--- config.mk ---
export PLATFORM = ihp-sg13g2
export DESIGN_NAME = alu_issue_stage
export DESIGN_NICKNAME = d
export VERILOG_FILES = /design/src/rtl/alu_pkg.sv /design/src/rtl/alu_regfile.sv /design/src/rtl/alu_issue_stage.sv
export SDC_FILE = /design/constraint.sdc
export NUM_CORES = 1
export LEC_CHECK = 0
export ABC_AREA = 1
export BUFFER_PORTS_ARGS = -buffer_cell sg13g2_buf_2
export CAP_MARGIN = 20
export CORE_MARGIN = 20
export CORE_UTILIZATION = 25
export CTS_BUF_LIST = sg13g2_buf_8
export CTS_CLUSTER_DIAMETER = 40
export DETAILED_ROUTE_END_ITERATION = 6
export PLACE_DENSITY = 0.48
export SYNTH_ARGS = -nofsm -noshare
export SYNTH_HDL_FRONTEND = slang
export SYNTH_SLANG_ARGS = --single-unit
--- constraint.sdc ---
create_clock -name clk -period 1.8 [get_ports clk]
set_input_delay 0.09 -clock clk [delete_from_list [all_inputs] [get_ports clk]]
set_output_delay 0.09 -clock clk [all_outputs]
set_load 0.01 [all_outputs]
--- src/rtl/alu_pkg.sv ---
// alu_pkg: shared widths, ALU select codes and the
// ISSUE->EX bundle for the ALU issue/writeback slice.
package alu_pkg;

    localparam int DATA_W = 16;
    localparam int NREGS  = 8;
    localparam int REG_AW = 3;
    localparam int OP_W   = 3;

    // Codes 3'b110 and 3'b111 both pass operand A through.
    typedef enum logic [OP_W-1:0] {
        ADD  = 3'b000,
        SUB  = 3'b001,
        AND  = 3'b010,
        OR   = 3'b011,
        NOT  = 3'b100,
        CLR  = 3'b101,
        PASS = 3'b110
    } alu_op_e;

    // Control half of the EX register; operands live on alu_a/alu_b.
    typedef struct packed {
        logic              valid;
        logic [REG_AW-1:0] rd;
    } id_ex_t;

endpackage

--- src/rtl/alu_regfile.sv ---
// alu_regfile: NREGS x DATA_W register file, r0 reads as zero.
// Ports: 2 async read ports (a/b), EX write port, external write
// port; EX wins when both write the same register in one edge.
module alu_regfile
    import alu_pkg::*;
(
    input  logic              clk,
    input  logic              rst_n,
    input  logic [REG_AW-1:0] raddr_a,
    output logic [DATA_W-1:0] rdata_a,
    input  logic [REG_AW-1:0] raddr_b,
    output logic [DATA_W-1:0] rdata_b,
    input  logic              we_ex,
    input  logic [REG_AW-1:0] waddr_ex,
    input  logic [DATA_W-1:0] wdata_ex,
    input  logic              we_ext,
    input  logic [REG_AW-1:0] waddr_ext,
    input  logic [DATA_W-1:0] wdata_ext
);

    logic [DATA_W-1:0] regs [NREGS];

    always_ff @(posedge clk or negedge rst_n) begin
        if (!rst_n) begin
            for (int i = 0; i < NREGS; i++) begin
                regs[i] <= '0;
            end
        end else begin
            // r0 is never written, so it stays at its reset zero.
            for (int i = 1; i < NREGS; i++) begin
                if (we_ex && waddr_ex == REG_AW'(i)) begin
                    regs[i] <= wdata_ex;
                end else if (we_ext && waddr_ext == REG_AW'(i)) begin
                    regs[i] <= wdata_ext;
                end
            end
        end
    end

    assign rdata_a = (raddr_a == '0) ? '0 : regs[raddr_a];
    assign rdata_b = (raddr_b == '0) ? '0 : regs[raddr_b];

endmodule

--- src/rtl/alu_issue_stage.sv ---
// alu_issue_stage: operand issue + writeback around an external ALU.
// Ports: in_* valid/ready instruction, stall, ext_* regfile load,
// alu_a/alu_b/alu_sel to ALU, alu_result back, wb_* and retire_count.
module alu_issue_stage
    import alu_pkg::*;
(
    input  logic              clk,
    input  logic              rst_n,
    input  logic              in_valid,
    output logic              in_ready,
    input  logic [OP_W-1:0]   in_op,
    input  logic [REG_AW-1:0] in_rd,
    input  logic [REG_AW-1:0] in_rs1,
    input  logic [REG_AW-1:0] in_rs2,
    input  logic              in_imm_en,
    input  logic [DATA_W-1:0] in_imm,
    input  logic              stall,
    input  logic              ext_we,
    input  logic [REG_AW-1:0] ext_waddr,
    input  logic [DATA_W-1:0] ext_wdata,
    output logic [DATA_W-1:0] alu_a,
    output logic [DATA_W-1:0] alu_b,
    output logic [OP_W-1:0]   alu_sel,
    input  logic [DATA_W-1:0] alu_result,
    output logic              wb_valid,
    output logic [REG_AW-1:0] wb_rd,
    output logic [DATA_W-1:0] wb_data,
    output logic [15:0]       retire_count
);

    id_ex_t            ex_q;
    logic              accept;
    logic              wb_fire;
    logic [DATA_W-1:0] rf_a;
    logic [DATA_W-1:0] rf_b;
    logic [DATA_W-1:0] op_a;
    logic [DATA_W-1:0] op_b;
    logic [DATA_W-1:0] src_b;

    // An ext write owns the cycle; the issue slot is refused.
    assign in_ready = ~stall & ~ext_we;
    assign accept   = in_valid & in_ready;
    assign wb_fire  = ex_q.valid & ~stall;

    alu_regfile u_rf (
        .clk       (clk),
        .rst_n     (rst_n),
        .raddr_a   (in_rs1),
        .rdata_a   (rf_a),
        .raddr_b   (in_rs2),
        .rdata_b   (rf_b),
        .we_ex     (wb_fire),
        .waddr_ex  (ex_q.rd),
        .wdata_ex  (alu_result),
        .we_ext    (ext_we),
        .waddr_ext (ext_waddr),
        .wdata_ext (ext_wdata)
    );

    // Bypass only from a result that retires this edge; a nonzero
    // source that matches implies ex_rd is nonzero as well.
    always_comb begin
        op_a = rf_a;
        unique case (1'b1)
            (in_rs1 == '0): op_a = '0;
            (in_rs1 != '0 && wb_fire && ex_q.rd == in_rs1):
                op_a = alu_result;
            default: op_a = rf_a;
        endcase
    end

    always_comb begin
        src_b = rf_b;
        unique case (1'b1)
            (in_rs2 == '0): src_b = '0;
            (in_rs2 != '0 && wb_fire && ex_q.rd == in_rs2):
                src_b = alu_result;
            default: src_b = rf_b;
        endcase
    end

    assign op_b = in_imm_en ? in_imm : src_b;

    always_ff @(posedge clk or negedge rst_n) begin
        if (!rst_n) begin
            ex_q    <= '0;
            alu_a   <= '0;
            alu_b   <= '0;
            alu_sel <= CLR;
        end else if (accept) begin
            ex_q.valid <= 1'b1;
            ex_q.rd    <= in_rd;
            alu_a      <= op_a;
            alu_b      <= op_b;
            alu_sel    <= in_op;
        end else if (!stall) begin
            ex_q.valid <= 1'b0;
        end
    end

    always_ff @(posedge clk or negedge rst_n) begin
        if (!rst_n) begin
            wb_valid     <= 1'b0;
            wb_rd        <= '0;
            wb_data      <= '0;
            retire_count <= '0;
        end else if (wb_fire) begin
            wb_valid     <= 1'b1;
            wb_rd        <= ex_q.rd;
            wb_data      <= alu_result;
            retire_count <= retire_count + 16'd1;
        end else begin
            wb_valid <= 1'b0;
        end
    end

endmodule

==> summary.txt, run 1 <==
Status
  – Status: finished with violations
  – Violated checks: fanout limit

Timing
  – Final hold violations: 0
  – Worst Clk Skew: 0.007794 ns
  – Setup TNS: 0 ns
  – Peak Freq: 593.0 MHz
  – Worst slew margin: 78.04%
  – Final setup fails: 0
  – Unrepaired setup endpoints after global routing: false
  – Slew at the pin closest to its max-slew limit: 0.5506 ns
  – Max-fanout violation count: 1
  – Crit share post-route: between 90% and 100%
  – Max Slew Vio Count: 0
  – Minimum clock period: about 1.7 ns

Cells and area
  – Most frequent cells in the layout: o21ai_1 (244), a21oi_1 (226), buf_1 (201)
  – Layout cell share with drive strength beyond 1: 13.32%
  – Synthesis-to-layout area growth: 21.33%
  – Antenna fix cells: 0
  – Most common cell after layout, fill and taps aside: o21ai_1
  – Nets: 1770

Routing
  – Routed WL per cell: 34.11 um
  – Post-DRT Antenna Nets: 0
  – Pre-antenna DRT Iters: 4
  – Initial drt markers: 541
  – Vias: 11000
  – Vias per cell: about 6.5
  – DRC: 0
  – Final WL: 58120 um

Clock tree
  – Htree depth: 5
  – Reg clk slew, reported paths: 0.03 ns
  – Clock sinks: about 190
  – Root Buffer: buf_8
  – Num CTS Buffers: 49
  – CTS tree: done
  – Clock insertion delay at the later pin of the skew report: between 0.3 and 0.4 ns
  – Clk buf depth: 3

Power and ir drop
  – Pwr dens: 541.6 mW/mm^2
  – Pleak: 3350 nW
  – Max VDD drop: 7637 uV
  – Total power draw: 12.65 mW

Synth
  – Simple-Gate Fraction of Synth Area: 12.21%
  – Post-Syn Area: 0.01924 sq mm
  – XOR/XNOR Fraction of Synth Area: 1.056%
  – Post-synthesis cell type count: 26
  – Post-Synthesis Cells: 1361
  – Syn Nets: 1430
  – Multiplexer share of the synthesized area: 1.509%
  – FF+latch count, synth: between 150 and 200
  – Main combinational cell family by area after synthesis: compound AO/OA/AOI/OAI gates
  – Sequential area share after synthesis: 47.61%
  – Mapped Avg Cell Area: 14.14 sq um
  – Synth warnings: 1
  – Top FF cell, synth: dfrbpq_1
  – Compound-Gate Fraction of Synth Area: 27.87%

Global routing
  – GRT Total Usage: 7.411%
  – GR Overflow Total: 0
  – Initial antenna violation count: 0
  – First-pass GRT wire length: 85000 um
  – Vias in the first global route: 11080
  – Largest net degree at the start of global routing: 17

Placed design
  – Post-DP HPWL: ~47000 um
  – GP Congestion: 0.5281
  – IO Port Bufs: 140

Worst setup path
  – Critical Path Max Stage Delay: 0.36 ns
  – WP data arrival: 1.88 ns
  – Crit end category: flip-flop
  – CP Cell Sequence: dlygate4sd3_1 -> buf_2 -> inv_4 -> nand2_2 -> inv_1 -> o21ai_1 -> nor2_1 -> a21o_1 -> inv_1 -> buf_1 -> o21ai_1 -> a21oi_1 -> o21ai_1 -> o21ai_1
  – CP Launch Type: primary input
  – Crit Path Class: in -> reg
  – R2R Setup Slk: 0.16 ns
  – R2R depth: 11
  – Worst-path fanout max: 8
  – WP data required: about 2.0 ns
  – Critical register-to-register path startpoint: ex_q[3]$_DFFE_PN0P_
  – Crit path max-delay cell type: dlygate4sd3_1
  – Crit Reg-Reg Endpoint: alu_b[2]$_DFFE_PN0P_
  – Critical Path Most Common Cell: o21ai_1

Die
  – Core Region: 0.07538 sq mm
  – Tapcell Cnt: 0
  – Effective utilization at floorplan: 25.53%
  – Die area: 0.1008 sq mm
  – Die span in x: about 320 um
  – Rows: 72
  – DIE HEIGHT: about 320 um
  – IO Pins: 141

Min path
  – Worst Min Path Start: alu_result[3]
  – WHS Endpoint: wb_data[3]$_DFFE_PN0P_
  – Hold Crit Class: in -> reg
  – Hold Path Depth: 2

Job
  – # Max-Cap Violations: 0
per-stage QoR:
step	hold slack [ns]	utilization, %	setup WS (ns)	cell area, sq um	instances
after detailed placement	0.2345	28.57	0.07526	21530	1610
after floorplan	0.1715	-	0.3676	19240	1361
after CTS	0.0002258	30.94	0.1109	23320	1701
after global placement	0.2378	28.56	0.1135	21530	1609
final	0.02459	30.97	0.1138	23350	1704
after global routing	0.003571	30.97	0.01162	23350	1704
cell type report:
| cell class | instances | area (sq um) |
|---|---|---|
| fill | 5151 | 52030 |
| sequential | 187 | 9161 |
| multi-input combinational | 876 | 8212 |
| timing repair buffer | 410 | 3823 |
| clock buffer | 49 | 1156 |
| inverter | 177 | 968.9 |
| clock inverter | 5 | 27.22 |
Yosys cell counts, types with 2 or more instances:
library cell / instances / area share, %
a21o_1: 35 / 2.3
a21oi_1: 226 / 11
a221oi_1: 7 / 0.53
a22oi_1: 51 / 2.9
buf_1: 117 / 4.4
buf_2: 2 / 0.094
dfrbpq_1: 187 / 48
inv_1: 176 / 5.0
mux2_1: 16 / 1.5
nand2_1: 104 / 3.9
nand2b_1: 7 / 0.33
nand3_1: 48 / 2.3
nand4_1: 2 / 0.11
nor2_1: 28 / 1.1
nor2b_1: 8 / 0.38
nor3_1: 81 / 3.8
nor3_2: 2 / 0.17
o21ai_1: 244 / 12
xnor2_1: 11 / 0.83
xor2_1: 3 / 0.23
per-layer routing:
metal,part of all wire (%),vias to the layer above,wire length (um),global-route usage [%]
Metal1,-,5482,-,-
Metal2,51,5157,29750,18.24
Metal3,44,353,25790,11.87
Metal4,4.4,6,2577,0.1799
Metal5,0.021,-,12,0
critical path: cells and delay by family:
kind	cells	cell delay, ns
buffers and inverters	6	0.97
AO/OA/AOI/OAI	6	0.49
AND/OR/NAND/NOR	2	0.33
flip-flops by register name (all words and copies together), names as in the netlist:
register	cells
alu_b	16
ex_q	4
alu_a	16
u_rf.regs	112
alu_sel	3
retire_count	16
wb_rd	3
wb_data	16
wb_valid	1
power breakdown:
group | switching (mW) | internal [mW] | total [mW]
sequential | 0.395 | 6.90 | 7.30
combinational | 1.24 | 0.848 | 2.08
clock | 1.26 | 2.00 | 3.26
total | 2.89 | 9.75 | 12.6
worst max-delay path by stage:
stage,cells after the start,to,from
4_1_cts,11,retire_count[14]$_DFFE_PN0P_,stall
2_1_floorplan,10,retire_count[14]$_DFFE_PN0P_,ex_q[3]$_DFFE_PN0P_
5_1_grt,11,alu_b[2]$_DFFE_PN0P_,ex_q[3]$_DFFE_PN0P_
6_report,14,alu_b[2]$_DFFE_PN0P_,stall
3_3_place_gp,12,alu_b[1]$_DFFE_PN0P_,in_rs2[1]
3_5_place_dp,12,alu_b[15]$_DFFE_PN0P_,in_rs2[1]
repair_timing:
action                                  CTS  global route
endpoints found under the hold margin    44             0
hold buffers                             37             0
setup buffers                             0             3
endpoints found under the setup margin    0             6
resized for setup                         0             1
cell families after synthesis:
group | count (synthesis)
AOI/OAI and AO/OA | 563
xor gates and xnor gates | 14
DFF | 187
and+or+nand+nor | 283
buffers and inverters | 298
muxes | 16
No activity file was read; power rests on OpenSTA's default activity.
==> run 2, diff against run 1 <==
--- a/config.mk
+++ b/config.mk
@@ -5,7 +5,7 @@
 export SDC_FILE = /design/constraint.sdc
 export NUM_CORES = 1
 export LEC_CHECK = 0
-export ABC_AREA = 1
+export ABC_CLOCK_PERIOD_IN_PS = 1800
 export BUFFER_PORTS_ARGS = -buffer_cell sg13g2_buf_2
 export CAP_MARGIN = 20
 export CORE_MARGIN = 20
==> run 2 against run 1 <==
  * The run still ends with fanout limit unresolved
  * Sequential share of layout area grew 0.31 points
  * Area after synthesis grew 2.7%
  * Largest cell class is now multi-input combinational cells
  * First-iteration DRC count shrank 16%
==> summary.txt, run 2 <==
Synth
  – Post-Synthesis Cells: 1193
  – Synth warnings: 1
  – Synth area leaders: dfrbpq_1 (46%), a21oi_1 (7.3%), mux4_1 (6.2%), o21ai_1 (5.4%), nand2_1 (5.2%)
  – Synth top area share: 46.35%
  – Synth area leader: dfrbpq_1
  – Post-Syn Area: 0.01977 sq mm
  – Mapped Avg Cell Area: about 17 sq um
  – Post-synth top cells: dfrbpq_1 (187), a21oi_1 (159), nand2_1 (142), o21ai_1 (117), nor2b_1 (83)
  – FF+latch count, synth: 187
  – Top-count cell post-synth: dfrbpq_1
  – Post-synthesis cell type count: 38
  – Sequential area share after synthesis: 46.35%
  – Top FF cell, synth: dfrbpq_1
  – Syn Nets: 1262

Worst setup path
  – Crit Path Class: in -> reg
  – R2R Setup Slk: 0.37 ns
  – R2R depth: 7
  – WP data arrival: 1.70 ns
  – Crit end category: flip-flop
  – WP data required: about 2.0 ns
  – CP Launch Type: primary input
  – Worst setup path startpoint: stall
  – Worst setup path end: u_rf.regs[98]$_DFFE_PN0P_
  – Worst-path fanout max: 8
  – Crit Reg-Reg Endpoint: alu_a[5]$_DFFE_PN0P_
  – Critical register-to-register path startpoint: ex_q[1]$_DFFE_PN0P_

Global routing
  – Gr busiest metal: Metal2
  – Metal3 Usage GRT: about an eighth
  – Vias in the first global route: 9974
  – First-pass GRT wire length: slightly below 80000 um
  – Initial antenna violation count: 0
  – Metal4 usage: 0%
  – Largest net degree at the start of global routing: 17
  – Global Route Metal2 Usage: between 10% and 20%
  – GR Overflow Total: 0
  – GRT Total Usage: 6.960%

Routing
  – Vias per cell: approximately 6.5
  – Final WL: 55020 um
  – Post-DRT Antenna Nets: 0
  – Vias: 9659
  – Initial drt markers: 453
  – Routed WL per cell: 37.00 um
  – Pre-antenna DRT Iters: 6
  – DRC: 0

Placed design
  – IO Port Bufs: 140
  – GP Congestion: between 0.4 and 0.5
  – Post-DP HPWL: 43870 um
  – Post-DP Area: 0.02131 sq mm

Power and ir drop
  – Pwr dens: 569.3 mW/mm^2
  – Pleak: around 3500 nW
  – Max VDD drop: 12960 uV

Job
  – # Max-Cap Violations: 0

Timing
  – Final hold violations: 0
  – Max Slew Vio Count: 0
  – Worst Clk Skew: 0.01117 ns
  – Slew at the pin closest to its max-slew limit: slightly below 0.5 ns
  – Unrepaired setup endpoints after global routing: false
  – Max-fanout violation count: 1
  – Peak Freq: 666.2 MHz
  – Minimum clock period: 1.501 ns
  – Setup TNS: 0 ns
  – Crit share post-route: between 80 and 90%
  – Worst slew margin: between 80% and 90%
  – Hold Slack: slightly above 0.04 ns
  – Final setup fails: 0

Die
  – Core Region: a little under 0.08 sq mm
  – Rows: between 70 and 80
  – IO Pins: 141
  – Tapcell Cnt: 0
  – Effective utilization at floorplan: between 20% and 30%
  – Die area: 0.1032 sq mm
  – Die span in x: between 300 and 400 um
  – DIE HEIGHT: approximately 320 um

Clock tree
  – Clk buf depth: 3
  – Htree depth: 5
  – Num CTS Buffers: 49
  – Clock insertion delay at the later pin of the skew report: ~0.33 ns
  – Root Buffer: buf_8
  – Postcts setup bufs: 0
  – Clock sinks: approximately 190
  – Reg clk slew, reported paths: 0.03 ns
  – Post-CTS Resized: 0
  – Hold-fix buffers, CTS: 39
  – CTS tree: done

Cells and area
  – Biggest register: u_rf.regs
  – Most frequent cells in the layout: dfrbpq_1 (187), buf_1 (160), a21oi_1 (159)
  – Post-route cell area: 0.02316 sq mm
  – Most common cell after layout, fill and taps aside: dfrbpq_1
  – Max reg flops: 112
  – Nets: 1553
  – Antenna fix cells: 0
  – Synthesis-to-layout area growth: 17.17%
  – Layout cell share with drive strength beyond 1: between 10% and 20%

Status
  – Status: finished with violations
  – Violated checks: fanout limit

Min path
  – Hold Crit Class: in -> reg
## run 2: cell count changes after synthesis, moves of 20 or more
cell / change
nor2b_1: +75
o21ai_1: -127
buf_1: -40
mux2_1: +37
buf_2: +20
a21oi_1: -67
nor3_1: -77
a21o_1: -34
mux4_1: +32
inv_1: -156
and2_1: +33
nand2_1: +38
## run 2: metrics by stage
| step | util [%] | instances | power (mW) | worst slack [ns] |
|---|---|---|---|---|
| global route | 29.89 | 1487 | 13.77 | 0.1755 |
| detailed placement | 27.50 | 1392 | 9.916 | 0.3381 |
| floorplan | - | 1193 | 8.955 | 0.6802 |
| finish | 29.89 | 1487 | 13.19 | 0.2990 |
| CTS | 29.85 | 1485 | 13.27 | 0.3130 |
| global placement | 27.50 | 1392 | 9.899 | 0.3628 |
## run 2: how the worst min path moves through the flow
stage | start | end | depth (start not counted)
after global placement | in_op[0] | alu_sel[0]$_DFFE_PN1P_ | 2
after global routing | ext_wdata[8] | u_rf.regs[88]$_DFFE_PN0P_ | 3
final | ext_wdata[9] | u_rf.regs[89]$_DFFE_PN0P_ | 3
after CTS | in_imm[8] | alu_b[8]$_DFFE_PN0P_ | 3
after detailed placement | in_op[2] | alu_sel[2]$_DFFE_PN1P_ | 2
after floorplan | in_op[0] | alu_sel[0]$_DFFE_PN1P_ | 1
## run 2: per-layer routing
| metal | vias up | wire [um] |
|---|---|---|
| Metal5 | - | 0 |
| Metal4 | 0 | 1146 |
| Metal3 | 162 | 27410 |
| Metal2 | 4563 | 26460 |
| Metal1 | 4934 | - |
## run 2: area by class of cell
cell class	instances	area (sq um)
Fill cell	5235	54320
Multi-Input combinational cell	858	9252
Sequential cell	187	9161
Timing Repair Buffer	368	3458
Clock buffer	49	1156
Inverter	20	108.9
Clock inverter	5	27.22
## run 2: logic make-up after synthesis
family | Yosys count | share of synthesized area [%]
multiplexers | 86 | 11.13
AND/OR/NAND/NOR | 427 | 18.55
AO/OA/AOI/OAI | 326 | 15.72
buffers and inverters | 148 | 6.857
flip-flops | 187 | 46.35
XOR/XNOR | 19 | 1.395
## run 2: worst max-delay path: stages
cell	delay, ns
dlygate4sd3_1	0.36
buf_2	0.08
nand2b_2	0.17
inv_1	0.15
nand2_2	0.13
or3_1	0.28
buf_1	0.16
buf_1	0.15
nor2_1	0.08
a21oi_1	0.04
## run 2: power by group
part / switching [mW] / internal, mW
Sequential: 0.557 / 7.00
Clock: 1.28 / 2.00
Combinational: 1.08 / 1.27
Total: 2.91 / 10.3
==> run 3, diff against run 2 <==
--- a/config.mk
+++ b/config.mk
@@ -5,7 +5,7 @@
 export SDC_FILE = /design/constraint.sdc
 export NUM_CORES = 1
 export LEC_CHECK = 0
-export ABC_CLOCK_PERIOD_IN_PS = 1800
+export ABC_CLOCK_PERIOD_IN_PS = 1300
 export BUFFER_PORTS_ARGS = -buffer_cell sg13g2_buf_2
 export CAP_MARGIN = 20
 export CORE_MARGIN = 20
@@ -13,7 +13,7 @@
 export CTS_BUF_LIST = sg13g2_buf_8
 export CTS_CLUSTER_DIAMETER = 40
 export DETAILED_ROUTE_END_ITERATION = 6
-export PLACE_DENSITY = 0.48
+export PLACE_DENSITY = 0.49
 export SYNTH_ARGS = -nofsm -noshare
 export SYNTH_HDL_FRONTEND = slang
 export SYNTH_SLANG_ARGS = --single-unit
==> constraint.sdc (replaced) <==
create_clock -name clk -period 1.3 [get_ports clk]
set_input_delay 0.065 -clock clk [delete_from_list [all_inputs] [get_ports clk]]
set_output_delay 0.065 -clock clk [all_outputs]
set_load 0.01 [all_outputs]
==> run 3 against run 2 <==
  * First-iteration DRC count down 5.3%
  * Clock power up 38%
  * Clock-buffer cell count unchanged
  * Flip-flop and latch count unchanged
  * Critical path depth down 1
  * Power up 39%
  * Hold slack worse by 0.016 ns
  * Utilization up 1.2 points
  * Die area unchanged
  * The run still ends with fanout limit unresolved
==> summary.txt, run 3 (same netlist as run 2, synthesis figures left out) <==
Status
  – Status: finished with violations
  – Violated checks: fanout limit

Die
  – Tapcell Cnt: 0
  – Effective utilization at floorplan: ~26%
  – Rows: between 70 and 80
  – DIE HEIGHT: roughly 320 um
  – Die span in x: 321.2 um
  – Core Region: 0.07748 sq mm
  – Die area: 0.1032 sq mm
  – IO Pins: 141

Cells and area
  – Antenna fix cells: 0
  – Biggest register: u_rf.regs
  – Nets: 1606
  – Most common cell after layout, fill and taps aside: buf_2
  – Synthesis-to-layout area growth: 21.78%
  – Final core area utilization: 31.07%
  – Most frequent cells in the layout: buf_2 (197), dfrbpq_1 (186), a21oi_1 (159)
  – Max reg flops: 112
  – Layout cell share with drive strength beyond 1: 19.29%
  – Post-route cell area: 0.02407 sq mm

Min path
  – Worst Min Path Start: ext_wdata[1]
  – Hold Path Depth: 3
  – Hold Crit Class: in -> reg
  – WHS Endpoint: u_rf.regs[81]$_DFFE_PN0P_

Power and ir drop
  – Max VDD drop: approximately 13000 uV
  – Psw: 4.082 mW
  – Int Power: 14.31 mW
  – Pwr dens: 764.0 mW/mm^2
  – Pleak: 3469 nW
  – Logic pwr share: 17.8%
  – Reg power frac: 57.5%
  – Sw frac: 22.19%
  – Clock power share: 24.7%

Timing
  – Final hold violations: 0
  – Peak Freq: 821.5 MHz
  – Unrepaired setup endpoints after global routing: false
  – Slew at the pin closest to its max-slew limit: 0.3532 ns
  – Worst Clk Skew: approximately 0.0065 ns
  – Minimum clock period: 1.217 ns
  – Final setup fails: 0
  – Max Slew Vio Count: 0
  – Setup TNS: 0 ns
  – Crit share post-route: 93.64%
  – Max-fanout violation count: 1
  – Worst slew margin: 85.91%

Global routing
  – First-pass GRT wire length: a little under 80000 um
  – Initial antenna violation count: 0
  – GR Overflow Total: 0
  – GRT Total Usage: 6.702%
  – Vias in the first global route: 9966
  – Largest net degree at the start of global routing: 17

Clock tree
  – Root Buffer: buf_8
  – Reg clk slew, reported paths: approximately 0.030 ns
  – Clock insertion delay at the later pin of the skew report: between 0.3 and 0.4 ns
  – Htree depth: 5
  – Clk buf depth: 3
  – Num CTS Buffers: 49
  – CTS tree: done
  – Clock sinks: roughly 190

Worst setup path
  – R2R Setup Slk: ~0.1 ns
  – Crit Reg-Reg Endpoint: alu_b[5]$_DFFE_PN0P_
  – Critical register-to-register path startpoint: ex_q[2]$_DFFE_PN0P_
  – Crit end category: flip-flop
  – Crit Path Class: in -> reg
  – CP Cell Sequence: dlygate4sd3_1 -> buf_2 -> nand2b_2 -> buf_1 -> nor3_1 -> and3_1 -> buf_1 -> nand3_1 -> nand4_1
  – Critical Path Max Stage Delay: 0.37 ns
  – CP Launch Type: primary input
  – Worst-path fanout max: 5
  – WP data arrival: 1.42 ns
  – Crit path max-delay cell type: dlygate4sd3_1
  – R2R depth: 7
  – Critical Path Most Common Cell: buf_1
  – WP data required: 1.50 ns

Placed design
  – Post-DP Area: 0.02197 sq mm
  – GP Congestion: 0.4900
  – Post-DP HPWL: 43470 um
  – IO Port Bufs: 140

Routing
  – Vias: roughly 9600
  – DRC: 0
  – Initial drt markers: about 430
  – Vias per cell: ~6.2
  – Post-DRT Antenna Nets: 0
  – Routed WL per cell: ~34 um
  – Final WL: 53090 um
  – Pre-antenna DRT Iters: 4

Job
  – # Max-Cap Violations: 0
-- run 3: cell count changes in the layout (fill, tap and decap cells not counted), sizes merged --
cell	before	now
buf	376	415
dlygate4sd3	41	55
-- run 3: metal layers --
layer	part of all wire [%]	routed length [um]	GRT usage, %
Metal2	47	25040	14.43
Metal3	52	27480	12.49
Metal4	1.1	574	0.01661
Metal5	0	0	0
-- run 3: power by group through the flow --
stage / Combinational (mW) / Sequential, mW / Clock (mW)
after CTS: 3.30 / 10.6 / 4.62
after floorplan: 2.11 / 10.3 / 0
after global routing: 3.61 / 10.7 / 4.88
after detailed placement: 3.19 / 10.6 / 0
final: 3.28 / 10.6 / 4.54
after global placement: 3.16 / 10.6 / 0
-- run 3: repair_timing --
action | 4_1_cts | 5_1_grt
resized for setup | 0 | 5
setup endpoints to repair | 4 | 13
endpoints found under the hold margin | 121 | 0
pin swaps | 0 | 2
setup buffers | 2 | 0
hold buffers | 55 | 0
-- run 3: how the worst max path moves through the flow --
| stage | from | to | slack, ns | depth (start not counted) |
|---|---|---|---|---|
| after floorplan | ex_q[0]$_DFFE_PN0P_ | alu_b[10]$_DFFE_PN0P_ | 0.18 | 8 |
| after global placement | ex_q[0]$_DFFE_PN0P_ | alu_b[7]$_DFFE_PN0P_ | 0.11 | 7 |
| after detailed placement | stall | u_rf.regs[13]$_DFFE_PN0P_ | -0.002 | 11 |
| after CTS | ex_q[0]$_DFFE_PN0P_ | alu_b[8]$_DFFE_PN0P_ | 0.07 | 7 |
| after global routing | ex_q[2]$_DFFE_PN0P_ | alu_b[4]$_DFFE_PN0P_ | 0.002 | 7 |
| final | stall | alu_b[1]$_DFFE_PN0P_ | 0.08 | 9 |
-- run 3: metrics by stage --
step | hold WS [ns] | std cells | setup slack, ns | total power [mW]
finish | 0.02434 | 1540 | 0.08270 | 18.39
global route | 0.004739 | 1540 | 0.002383 | 19.22
global placement | 0.2071 | 1426 | 0.1144 | 13.79
detailed placement | 0.2150 | 1429 | -0.001997 | 13.83
CTS | 0.001349 | 1540 | 0.06987 | 18.52
floorplan | 0.1463 | 1193 | 0.1802 | 12.40
-- run 3: layout make-up --
cell class | count | area, sq um
clock buffer | 49 | 1156
inverter | 20 | 108.9
multi-input combinational | 858 | 9253
sequential | 187 | 9163
timing repair buffer | 421 | 4365
fill | 5187 | 53410
clock inverter | 5 | 27.22
-- run 3: worst max-delay path: cells and delay by family --
kind / cells / cell delay [ns]
AND/OR/NAND/NOR: 5 / 0.64
buffers and inverters: 4 / 0.72
